[src/rtl/wb_stage.sv]
// -----------------------------------------------------------------------------
// wb_stage : writeback stage of the MangoMIPS32 core.
//
// Takes the registered MEM/WB bundle and commits it to architectural state:
// aligns and extends load data, picks the final GPR result, and owns the
// 32x32 general-purpose register file, the HI/LO pair and the LLbit. The
// read ports forward the value being written this cycle, so decode and
// execute see a result in the same cycle it is presented here.
//
// Ports
//   clk          in   1   core clock
//   rst          in   1   synchronous active-high reset
//   wb_aluop     in   6   committed operation (encodings below)
//   wb_alures    in  32   ALU/address result
//   wb_mulres    in  32   low product for MUL
//   wb_m_vaddr   in  32   load virtual address (only [1:0] matter)
//   wb_m_rdata   in  32   raw aligned memory word
//   wb_wreg      in   4   byte write enables (bit i = byte i)
//   wb_wraddr    in   5   destination GPR
//   wb_hilo_wen  in   1   HI/LO write enable
//   wb_hilo      in  64   {HI, LO} write value
//   wb_llb_wen   in   1   LLbit write enable
//   wb_llbit     in   1   LLbit write value / SC outcome
//   llb_clr      in   1   clear LLbit (exception/ERET)
//   r1_addr      in   5   GPR read address, port 1
//   r2_addr      in   5   GPR read address, port 2
//   r1_data      out 32   GPR read data, port 1 (forwarded)
//   r2_data      out 32   GPR read data, port 2 (forwarded)
//   hilo_o       out 64   {HI, LO} (forwarded)
//   llbit_o      out  1   current LLbit (forwarded)
// -----------------------------------------------------------------------------
module wb_stage (
   input  logic        clk,
   input  logic        rst,
   input  logic [5:0]  wb_aluop,
   input  logic [31:0] wb_alures,
   input  logic [31:0] wb_mulres,
   input  logic [31:0] wb_m_vaddr,
   input  logic [31:0] wb_m_rdata,
   input  logic [3:0]  wb_wreg,
   input  logic [4:0]  wb_wraddr,
   input  logic        wb_hilo_wen,
   input  logic [63:0] wb_hilo,
   input  logic        wb_llb_wen,
   input  logic        wb_llbit,
   input  logic        llb_clr,
   input  logic [4:0]  r1_addr,
   input  logic [4:0]  r2_addr,
   output logic [31:0] r1_data,
   output logic [31:0] r2_data,
   output logic [63:0] hilo_o,
   output logic        llbit_o
);

   // Core opcode encodings for the operations this stage distinguishes.
   localparam logic [5:0] OP_NOP = 6'h00;
   localparam logic [5:0] OP_ADD = 6'h01;
   localparam logic [5:0] OP_MUL = 6'h02;
   localparam logic [5:0] OP_LB  = 6'h08;
   localparam logic [5:0] OP_LBU = 6'h09;
   localparam logic [5:0] OP_LH  = 6'h0A;
   localparam logic [5:0] OP_LHU = 6'h0B;
   localparam logic [5:0] OP_LW  = 6'h0C;
   localparam logic [5:0] OP_LWL = 6'h0D;
   localparam logic [5:0] OP_LWR = 6'h0E;
   localparam logic [5:0] OP_LL  = 6'h0F;
   localparam logic [5:0] OP_SC  = 6'h10;

   // Only the byte offset of the load address is meaningful here.
   logic unused_vaddr;
   assign unused_vaddr = ^wb_m_vaddr[31:2];

   // -------------------------------------------------------------------------
   // Load extraction
   // -------------------------------------------------------------------------
   logic [1:0]  k;
   logic [7:0]  ld_byte;
   logic [15:0] ld_half;
   logic [1:0]  lwl_sh;
   logic [31:0] lwl_val;
   logic [31:0] lwr_val;
   logic [3:0]  lwl_mask;
   logic [3:0]  lwr_mask;

   assign k       = wb_m_vaddr[1:0];
   assign ld_byte = wb_m_rdata[{k, 3'b000} +: 8];
   assign ld_half = k[1] ? wb_m_rdata[31:16] : wb_m_rdata[15:0];

   // LWL moves the addressed byte up to byte 3 and fills bytes 3..3-k;
   // LWR moves it down to byte 0 and fills bytes 3-k..0.
   assign lwl_sh   = 2'd3 - k;
   assign lwl_val  = wb_m_rdata << {lwl_sh, 3'b000};
   assign lwr_val  = wb_m_rdata >> {k, 3'b000};
   assign lwl_mask = 4'(4'b1111 << lwl_sh);
   assign lwr_mask = 4'b1111 >> k;

   // -------------------------------------------------------------------------
   // Result mux and effective byte enables
   // -------------------------------------------------------------------------
   logic [31:0] result;
   logic [3:0]  mask;
   logic [3:0]  eff_wen;

   always_comb begin
      result = wb_alures;
      mask   = 4'b1111;
      case (wb_aluop)
         OP_LB:         result = {{24{ld_byte[7]}}, ld_byte};
         OP_LBU:        result = {24'b0, ld_byte};
         OP_LH:         result = {{16{ld_half[15]}}, ld_half};
         OP_LHU:        result = {16'b0, ld_half};
         OP_LW, OP_LL:  result = wb_m_rdata;
         OP_LWL: begin
            result = lwl_val;
            mask   = lwl_mask;
         end
         OP_LWR: begin
            result = lwr_val;
            mask   = lwr_mask;
         end
         // The SC outcome was decided in MEM and arrives on wb_llbit.
         OP_SC:         result = {31'b0, wb_llbit};
         OP_MUL:        result = wb_mulres;
         OP_NOP, OP_ADD: result = wb_alures;
         default:       result = wb_alures;
      endcase
   end

   assign eff_wen = wb_wreg & mask;

   // -------------------------------------------------------------------------
   // General-purpose register file
   // -------------------------------------------------------------------------
   logic [31:0] gpr_reg [0:31];
   logic [31:0] wr_sel;

   // One-hot destination decode; entry 0 is never selected so GPR0 stays 0.
   genvar gi;
   generate
      for (gi = 0; gi < 32; gi++) begin : g_wr_sel
         if (gi == 0) begin : g_zero
            assign wr_sel[gi] = 1'b0;
         end else begin : g_dec
            assign wr_sel[gi] = (wb_wraddr == 5'(gi));
         end
      end
   endgenerate

   always_ff @(posedge clk) begin
      if (rst) begin
         for (int i = 0; i < 32; i++) begin
            gpr_reg[i] <= '0;
         end
      end else begin
         for (int i = 1; i < 32; i++) begin
            for (int b = 0; b < 4; b++) begin
               if (wr_sel[i] && eff_wen[b]) begin
                  gpr_reg[i][8*b +: 8] <= result[8*b +: 8];
               end
            end
         end
      end
   end

   // Byte-wise forwarding: a byte being written this cycle to the addressed
   // register overrides the stored byte. Forwarding ignores rst on purpose.
   function automatic logic [31:0] read_port(input logic [4:0] addr);
      logic [31:0] data;
      data = '0;
      if (addr != 5'd0) begin
         data = gpr_reg[addr];
         for (int b = 0; b < 4; b++) begin
            if ((wb_wraddr == addr) && eff_wen[b]) begin
               data[8*b +: 8] = result[8*b +: 8];
            end
         end
      end
      return data;
   endfunction

   assign r1_data = read_port(r1_addr);
   assign r2_data = read_port(r2_addr);

   // -------------------------------------------------------------------------
   // HI/LO
   // -------------------------------------------------------------------------
   logic [63:0] hilo_reg;

   always_ff @(posedge clk) begin
      if (rst) begin
         hilo_reg <= '0;
      end else if (wb_hilo_wen) begin
         hilo_reg <= wb_hilo;
      end
   end

   assign hilo_o = wb_hilo_wen ? wb_hilo : hilo_reg;

   // -------------------------------------------------------------------------
   // LLbit: clear beats write beats hold; the output shows the next value.
   // -------------------------------------------------------------------------
   logic llbit_reg;
   logic llbit_next;

   always_comb begin
      llbit_next = llbit_reg;
      if (llb_clr) begin
         llbit_next = 1'b0;
      end else if (wb_llb_wen) begin
         llbit_next = wb_llbit;
      end
   end

   always_ff @(posedge clk) begin
      if (rst) begin
         llbit_reg <= 1'b0;
      end else begin
         llbit_reg <= llbit_next;
      end
   end

   assign llbit_o = llbit_next;

endmodule

[config.mk]
export PLATFORM = ihp-sg13g2
export DESIGN_NAME = wb_stage
export DESIGN_NICKNAME = d
export VERILOG_FILES = /design/src/rtl/wb_stage.sv
export SDC_FILE = /design/constraint.sdc
export NUM_CORES = 2
export LEC_CHECK = 0
export BUFFER_PORTS_ARGS = -buffer_cell sg13g2_buf_2
export CORE_MARGIN = 22
export CORE_UTILIZATION = 45
export DETAILED_ROUTE_END_ITERATION = 16
export SLEW_MARGIN = 20
export SYNTH_ARGS = -nofsm -noshare
export SYNTH_HDL_FRONTEND = slang
export SYNTH_SLANG_ARGS = --single-unit
[constraint.sdc]
create_clock -name clk -period 4.2 [get_ports clk]
set_input_delay 1.26 -clock clk [delete_from_list [all_inputs] [get_ports clk]]
set_output_delay 1.26 -clock clk [all_outputs]
set_load 0.005 [all_outputs]
# [Word-level counts from Yosys, hierarchy flattened]
# Memory sizes are Yosys's and may differ from the RTL's.
# Cells that the tools add are included.
[op_classes] reduce_logical=135 div_mod_pow=0 bitwise=125 muxes=514 magnitude_cmp=0 n_eq_ne=43 shift=5 n_mul=0 addsub=1
[ops] cell="2-to-1 mux 8 bit" count=132
[ops] cell="2-to-1 mux 1 bit" count=376
[ops] cell="one-hot mux 32 bit (9 select lines)" count=1
[ops] cell="logical AND 1 bit" count=132
[ops] cell="OR 1 bit" count=124
[ops] cell="== test 5 bit, second input constant" count=16
[ops] cell="2-to-1 mux 32 bit" count=2
[ops] cell="2-to-1 mux 64 bit" count=1
[ops] cell="== test 6 x 4 -> 1 bit, second input constant" count=8
[ops] cell="== test 5 x 4 -> 1 bit, second input constant" count=8
[ops] cell="indexed part select 32 x 6 -> 8 bit" count=1
[ops] cell="<< shifter 32 x 5 -> 32 bit" count=1
[ops] cell="right shift 32 x 5 -> 32 bit" count=1
[ops] cell="== test 5 x 3 -> 1 bit, second input constant" count=4
[ops] cell="2-to-1 mux 16 bit" count=1
[ops] cell="== test 5 x 2 -> 1 bit, second input constant" count=2
[ops] cell="== test 5 bit" count=2
[ops] cell="nonzero test 5 bit" count=2
[ops] cell="one-hot mux 4 bit (2 select lines)" count=1
[ops] cell="== test 6 x 2 -> 1 bit, second input constant" count=1
[ops] cell="== test 6 x 5 -> 1 bit, second input constant" count=1
[ops] cell="== test 5 x 1 -> 1 bit, second input constant" count=1
[ops] cell="AND 4 bit" count=1
[ops] cell="<< shifter 4 x 2 -> 4 bit, first input constant" count=1
[ops] cell="other kinds (3)" count=3
[word_totals] n_memories=1 ramBits=1024 out_inout_bits=129 mem_bits_ro=0 latchBits=0 word_cells=826 reg_bits=65 inputBits=223
[mem_list] name="gpr_reg" depth=32 width=32 read_ports=2 rd_ports_with_merged_regs=0 write_ports=32 line="134" rtl="logic [31:0] gpr_reg [0:31];"

# [Depth between registers and ports, before layout]
[depth] word_depth=9 ltp_mapped=12 ltp_nobuf=6

# [Worst setup path after synthesis]
# Ideal clock, no wire load.
[synth_path] kind="input-to-output" startpoint="in wb_aluop[3]" endpoint="out r2_data[3]" required_ns=2.940 arrival_ns=2.446 stages=11 path_buffers=6 setup_slack_ns=0.494 path_cell_list="buf_8 > nor4_2 > a221oi_1 > buf_4 > or2_1 > buf_8 > buf_16 > a221oi_1 > buf_8 > buf_16 > o21ai_1"
[synth_between] elab_chain_cells=6 elab_cells_between_ends=17 classes_between="eq/ne (10); mux (4); bitwise (1); reduce/logical (2)"
[synth_lines] item="start: declaration" line="35" rtl="input logic [5:0] wb_aluop,"
[synth_lines] item="== test 6 x 4 -> 1 bit" line="107" rtl="case (wb_aluop)"
[synth_lines] item="one-hot mux 4 bit (2 select lines)" line="107"
[synth_lines] item="AND 4 bit" line="129" rtl="assign eff_wen = wb_wreg & mask;"
[synth_lines] item="logical AND 1 bit" line="173" rtl="if ((wb_wraddr == addr) && eff_wen[b]) begin"
[synth_lines] item="2-to-1 mux 8 bit (*)" line="173"
[synth_lines] item="2-to-1 mux 32 bit (*)" line="170" rtl="if (addr != 5'd0) begin"
[synth_lines] item="end: declaration" line="50" rtl="output logic [31:0] r2_data,"
# Every way passes the cells marked *; elsewhere a longest branch is shown, timed or not.

# [Final worst setup path]
[layout_path] startpoint="in r1_addr[2]" endpoint="out r1_data[4]"
[layout_between] elab_chain_cells=4 elab_cells_between_ends=6 classes_between="eq/ne (1); mux (2); reduce/logical (2); memory (1)"
[layout_lines] item="start: declaration" line="47" rtl="input logic [4:0] r1_addr,"
[layout_lines] item="branches (longest 3 deep; another with memory (32 x 32 bit))"
[layout_lines] item="2-to-1 mux 32 bit (*)" line="170"
[layout_lines] item="end: declaration" line="49" rtl="output logic [31:0] r1_data,"
# Every way passes the cells marked *.

==> impl_metrics.env <==
export IMPL_clkPwrFrac_pct=37.9
export IMPL_dpl_cell_area_sq_mm=0.126
export IMPL_wl_metal2_um=142000
export IMPL_die_w_um=550
export IMPL_crit_path_end_kind="output port"
export IMPL_p_leak_nw=8310
export IMPL_placementRows=133
export IMPL_ctsRootBufferMaster="buf_16"
export IMPL_cp_slowest_stage_delay_ps=210
export IMPL_port_buffers=321
export IMPL_p_sw_share_pct=17.6
export IMPL_cts_tree="built"
export IMPL_coreArea_sq_mm=0.254
export IMPL_max_slew_margin_pct=77.7
export IMPL_final_layout_size_suffix_gt1_share_pct=12.8
export IMPL_die_area_sq_mm=0.303
export IMPL_cts_htree_levels=5
export IMPL_power_frac_comb_pct=8.6
export IMPL_grt_overflow_total=0
export IMPL_dp_hpwl_um=235000
export IMPL_worst_slew_pin_slew_ps=558
export IMPL_max_freq_ghz=0.240
export IMPL_wl_per_cell_um=37.7
export IMPL_min_period_ps=4170
export IMPL_violations="max-fanout violations"
export IMPL_cp_max_fo=8
export IMPL_initial_utilization_pct=45.4
export IMPL_fin_nets=8034
export IMPL_hp_class="register to register"
export IMPL_synthCells=5900
export IMPL_multi_input_area_sq_mm=0.0528
export IMPL_ioPinCount=352
export IMPL_max_cap_violations=0
export IMPL_grt_pass1_wl_um=425000
export IMPL_status="complete, but fails checks"
export IMPL_largest_reg_flops=992
export IMPL_numCtsBuffers=182
export IMPL_critPathKind="primary input to output port"
export IMPL_ys_seq_area_share_pct=44.9
export IMPL_critPathSlowestCell="mux4_1"
export IMPL_final_antenna_net_count=0
export IMPL_startpoint_type="primary input"
export IMPL_drc=0
export IMPL_drt_total_wl_um=295000
export IMPL_clk_pin_slew_ps=20
export IMPL_viasPerCell=6.85
export IMPL_drt_iter0_drc=4090
export IMPL_syn_avg_cell_area_sq_um=19.6
export IMPL_routabilityCongestion=0.588
export IMPL_cts_buffer_depth=4
export IMPL_internal_power_mw=21.3
export IMPL_synth_cell_type_count=37
export IMPL_seq_area_sq_mm=0.0518
export IMPL_wl_metal4_um=19900
export IMPL_drv_slew=0
export IMPL_area_growth_pct=17.1
export IMPL_post_route_period_util_pct=99.3
export IMPL_yosysWarnings=1
export IMPL_synth_seq_cells=1057
export IMPL_power_frac_seq_pct=53.5
export IMPL_setup_tns_ps=0
export IMPL_synthFlopType="dfrbpq_1"
export IMPL_gr_usage_all_layers_pct=12.1
export IMPL_crit_path_cell_trace="buf_4 -> buf_8 -> buf_8 -> buf_2 -> buf_8 -> mux4_1 -> a22oi_1 -> nand2_1 -> a22oi_1 -> o21ai_1 -> buf_2"
export IMPL_path_common_cell="buf_8"
export IMPL_syn_area_sq_mm=0.115
export IMPL_fin_area_sq_mm=0.135
export IMPL_drt_first_pass_iters=7
export IMPL_whs_ps=302
export IMPL_clock_skew_final_ps=0
export IMPL_switching_power_mw=4.57
export IMPL_highest_layer="Metal5"
export IMPL_vias=53500
export IMPL_antenna_found_initial=4
export IMPL_crit_required_ps=2940
export IMPL_drv_fanout=1
export IMPL_grt_pass1_vias=53000
export IMPL_ir_worst_vdd_mv=3.85
export IMPL_hold_violations=0
export IMPL_cellPowerDensity_mw_per_mm2=192
export IMPL_rsz0062_at_grt="yes"
export IMPL_die_h_um=550
export IMPL_grt_max_degree=17
export IMPL_clk_latency_ps=420
export IMPL_cts_sinks=1057
export IMPL_n_tap_cell=0
export IMPL_arrival_ps=2910
export IMPL_fill_cells=13600
export IMPL_finish_utilization_pct=53.1
export IMPL_dr_wl_metal3_um=133000
export IMPL_setup_viol=0
[kinds of logic after synthesis]
logic type | count (synthesis) | share of synthesized area (%)
buffers and inverters | 836 | 9.42
DFF | 1057 | 44.9
xor gates and xnor gates | 11 | 0.138
other | 1 | 0.00629
muxes | 699 | 18.7
and+or+nand+nor | 1590 | 12.3
AOI/OAI and AO/OA | 1706 | 14.6
[power groups by stage]
stage          Sequential, mW  Combinational, mW  Clock (mW)
2_1_floorplan            13.9               1.59           0
4_1_cts                  13.8               2.17        9.84
3_3_place_gp             14.0               2.14           0
6_report                 13.8               2.23        9.82
3_5_place_dp             14.0               2.16           0
5_1_grt                  13.9               2.37        10.2
[worst max-delay path: cells and delay by family]
kind	cells	cell delay, ps
buffers and inverters	6	740
AOI/OAI and AO/OA	3	480
muxes	1	210
and+or+nand+nor	1	210
[stage by stage]
stage	total power [mW]	worst slack, ps	cells
floorplan	15.5	494	6956
global placement	16.1	-154	7601
detailed placement	16.1	-430	7602
CTS	25.9	0.774	7805
global route	26.4	-28.9	7816
finish	25.9	28.7	7818
[worst paths after layout]
kind | start | to | slack, ps | cells after the start
max | r1_addr[2] | r1_data[4] | 30 | 11
min | gpr_reg[12][28] | gpr_reg[12][28] | 300 | 2
max reg2reg | gpr_reg[12][8] | gpr_reg[12][8] | 3630 | 2
min reg2reg | gpr_reg[12][28] | gpr_reg[12][28] | 300 | 2
[cells in the mapped netlist (12+ instances only)]
cell | n | area, sq um
buf_1 | 202 | 1470
nand3_1 | 553 | 5020
nor3_1 | 124 | 1120
a22oi_1 | 177 | 1920
buf_8 | 141 | 3330
nand4_1 | 21 | 229
inv_1 | 31 | 169
nand2_1 | 163 | 1180
mux4_1 | 447 | 17000
and2_1 | 87 | 789
buf_16 | 13 | 590
o21ai_1 | 997 | 9040
and4_1 | 30 | 435
a21oi_1 | 343 | 3110
buf_4 | 228 | 3310
nor4_1 | 21 | 229
nor2_2 | 31 | 337
nand2b_1 | 59 | 535
nor2b_1 | 131 | 1190
nand2_2 | 22 | 240
mux2_1 | 252 | 4570
a21oi_2 | 55 | 798
buf_2 | 220 | 2000
or2_1 | 12 | 109
a221oi_1 | 127 | 1840
nor2_1 | 301 | 2180
dfrbpq_1 | 1057 | 51800
[area by class of cell]
cell class | instances | area share (%)
Timing Repair Buffer | 1475 | 10.5
Multi-Input combinational cell | 4006 | 39.1
Inverter | 32 | 0.130
Tie cell | 1057 | 5.68
Antenna cell | 2 | 0.00806
Clock buffer | 188 | 6.31
Sequential cell | 1057 | 38.3
Clock inverter | 1 | 0.00403
[routing by layer]
layer / vias to the layer above / track usage, %
Metal1: 25900 / -
Metal2: 25400 / 28.3
Metal3: 2201 / 19.9
Metal4: 51 / 1.23
Metal5: - / 0.0167
[what timing repair did]
action | in CTS | in global routing
setup buffers | 15 | 12
hold buffers | 0 | 0
resized for setup | 25 | 53
pin swaps | 9 | 16
endpoints found under the setup margin | 42 | 49
[cells in the final DEF, fill, tap and decap left out, types with 10 or more instances in the layout]
cell type     n
a21oi_1     341
a21oi_2      57
a221oi_1    127
a22oi_1     177
and2_1       85
and4_1       29
buf_1       806
buf_16      188
buf_2       471
buf_4        74
buf_8       124
dfrbpq_1   1057
inv_1        32
mux2_1      252
mux4_1      447
nand2_1     161
nand2_2      24
nand2b_1     59
nand3_1     553
nand4_1      21
nor2_1      300
nor2_2       32
nor2b_1     128
nor3_1      120
nor3_2       13
nor4_1       21
o21ai_1     997
or2_1        11
or3_1        10
tiehi      1057
xor2_1       11
Power figures use the tool's default switching activity.
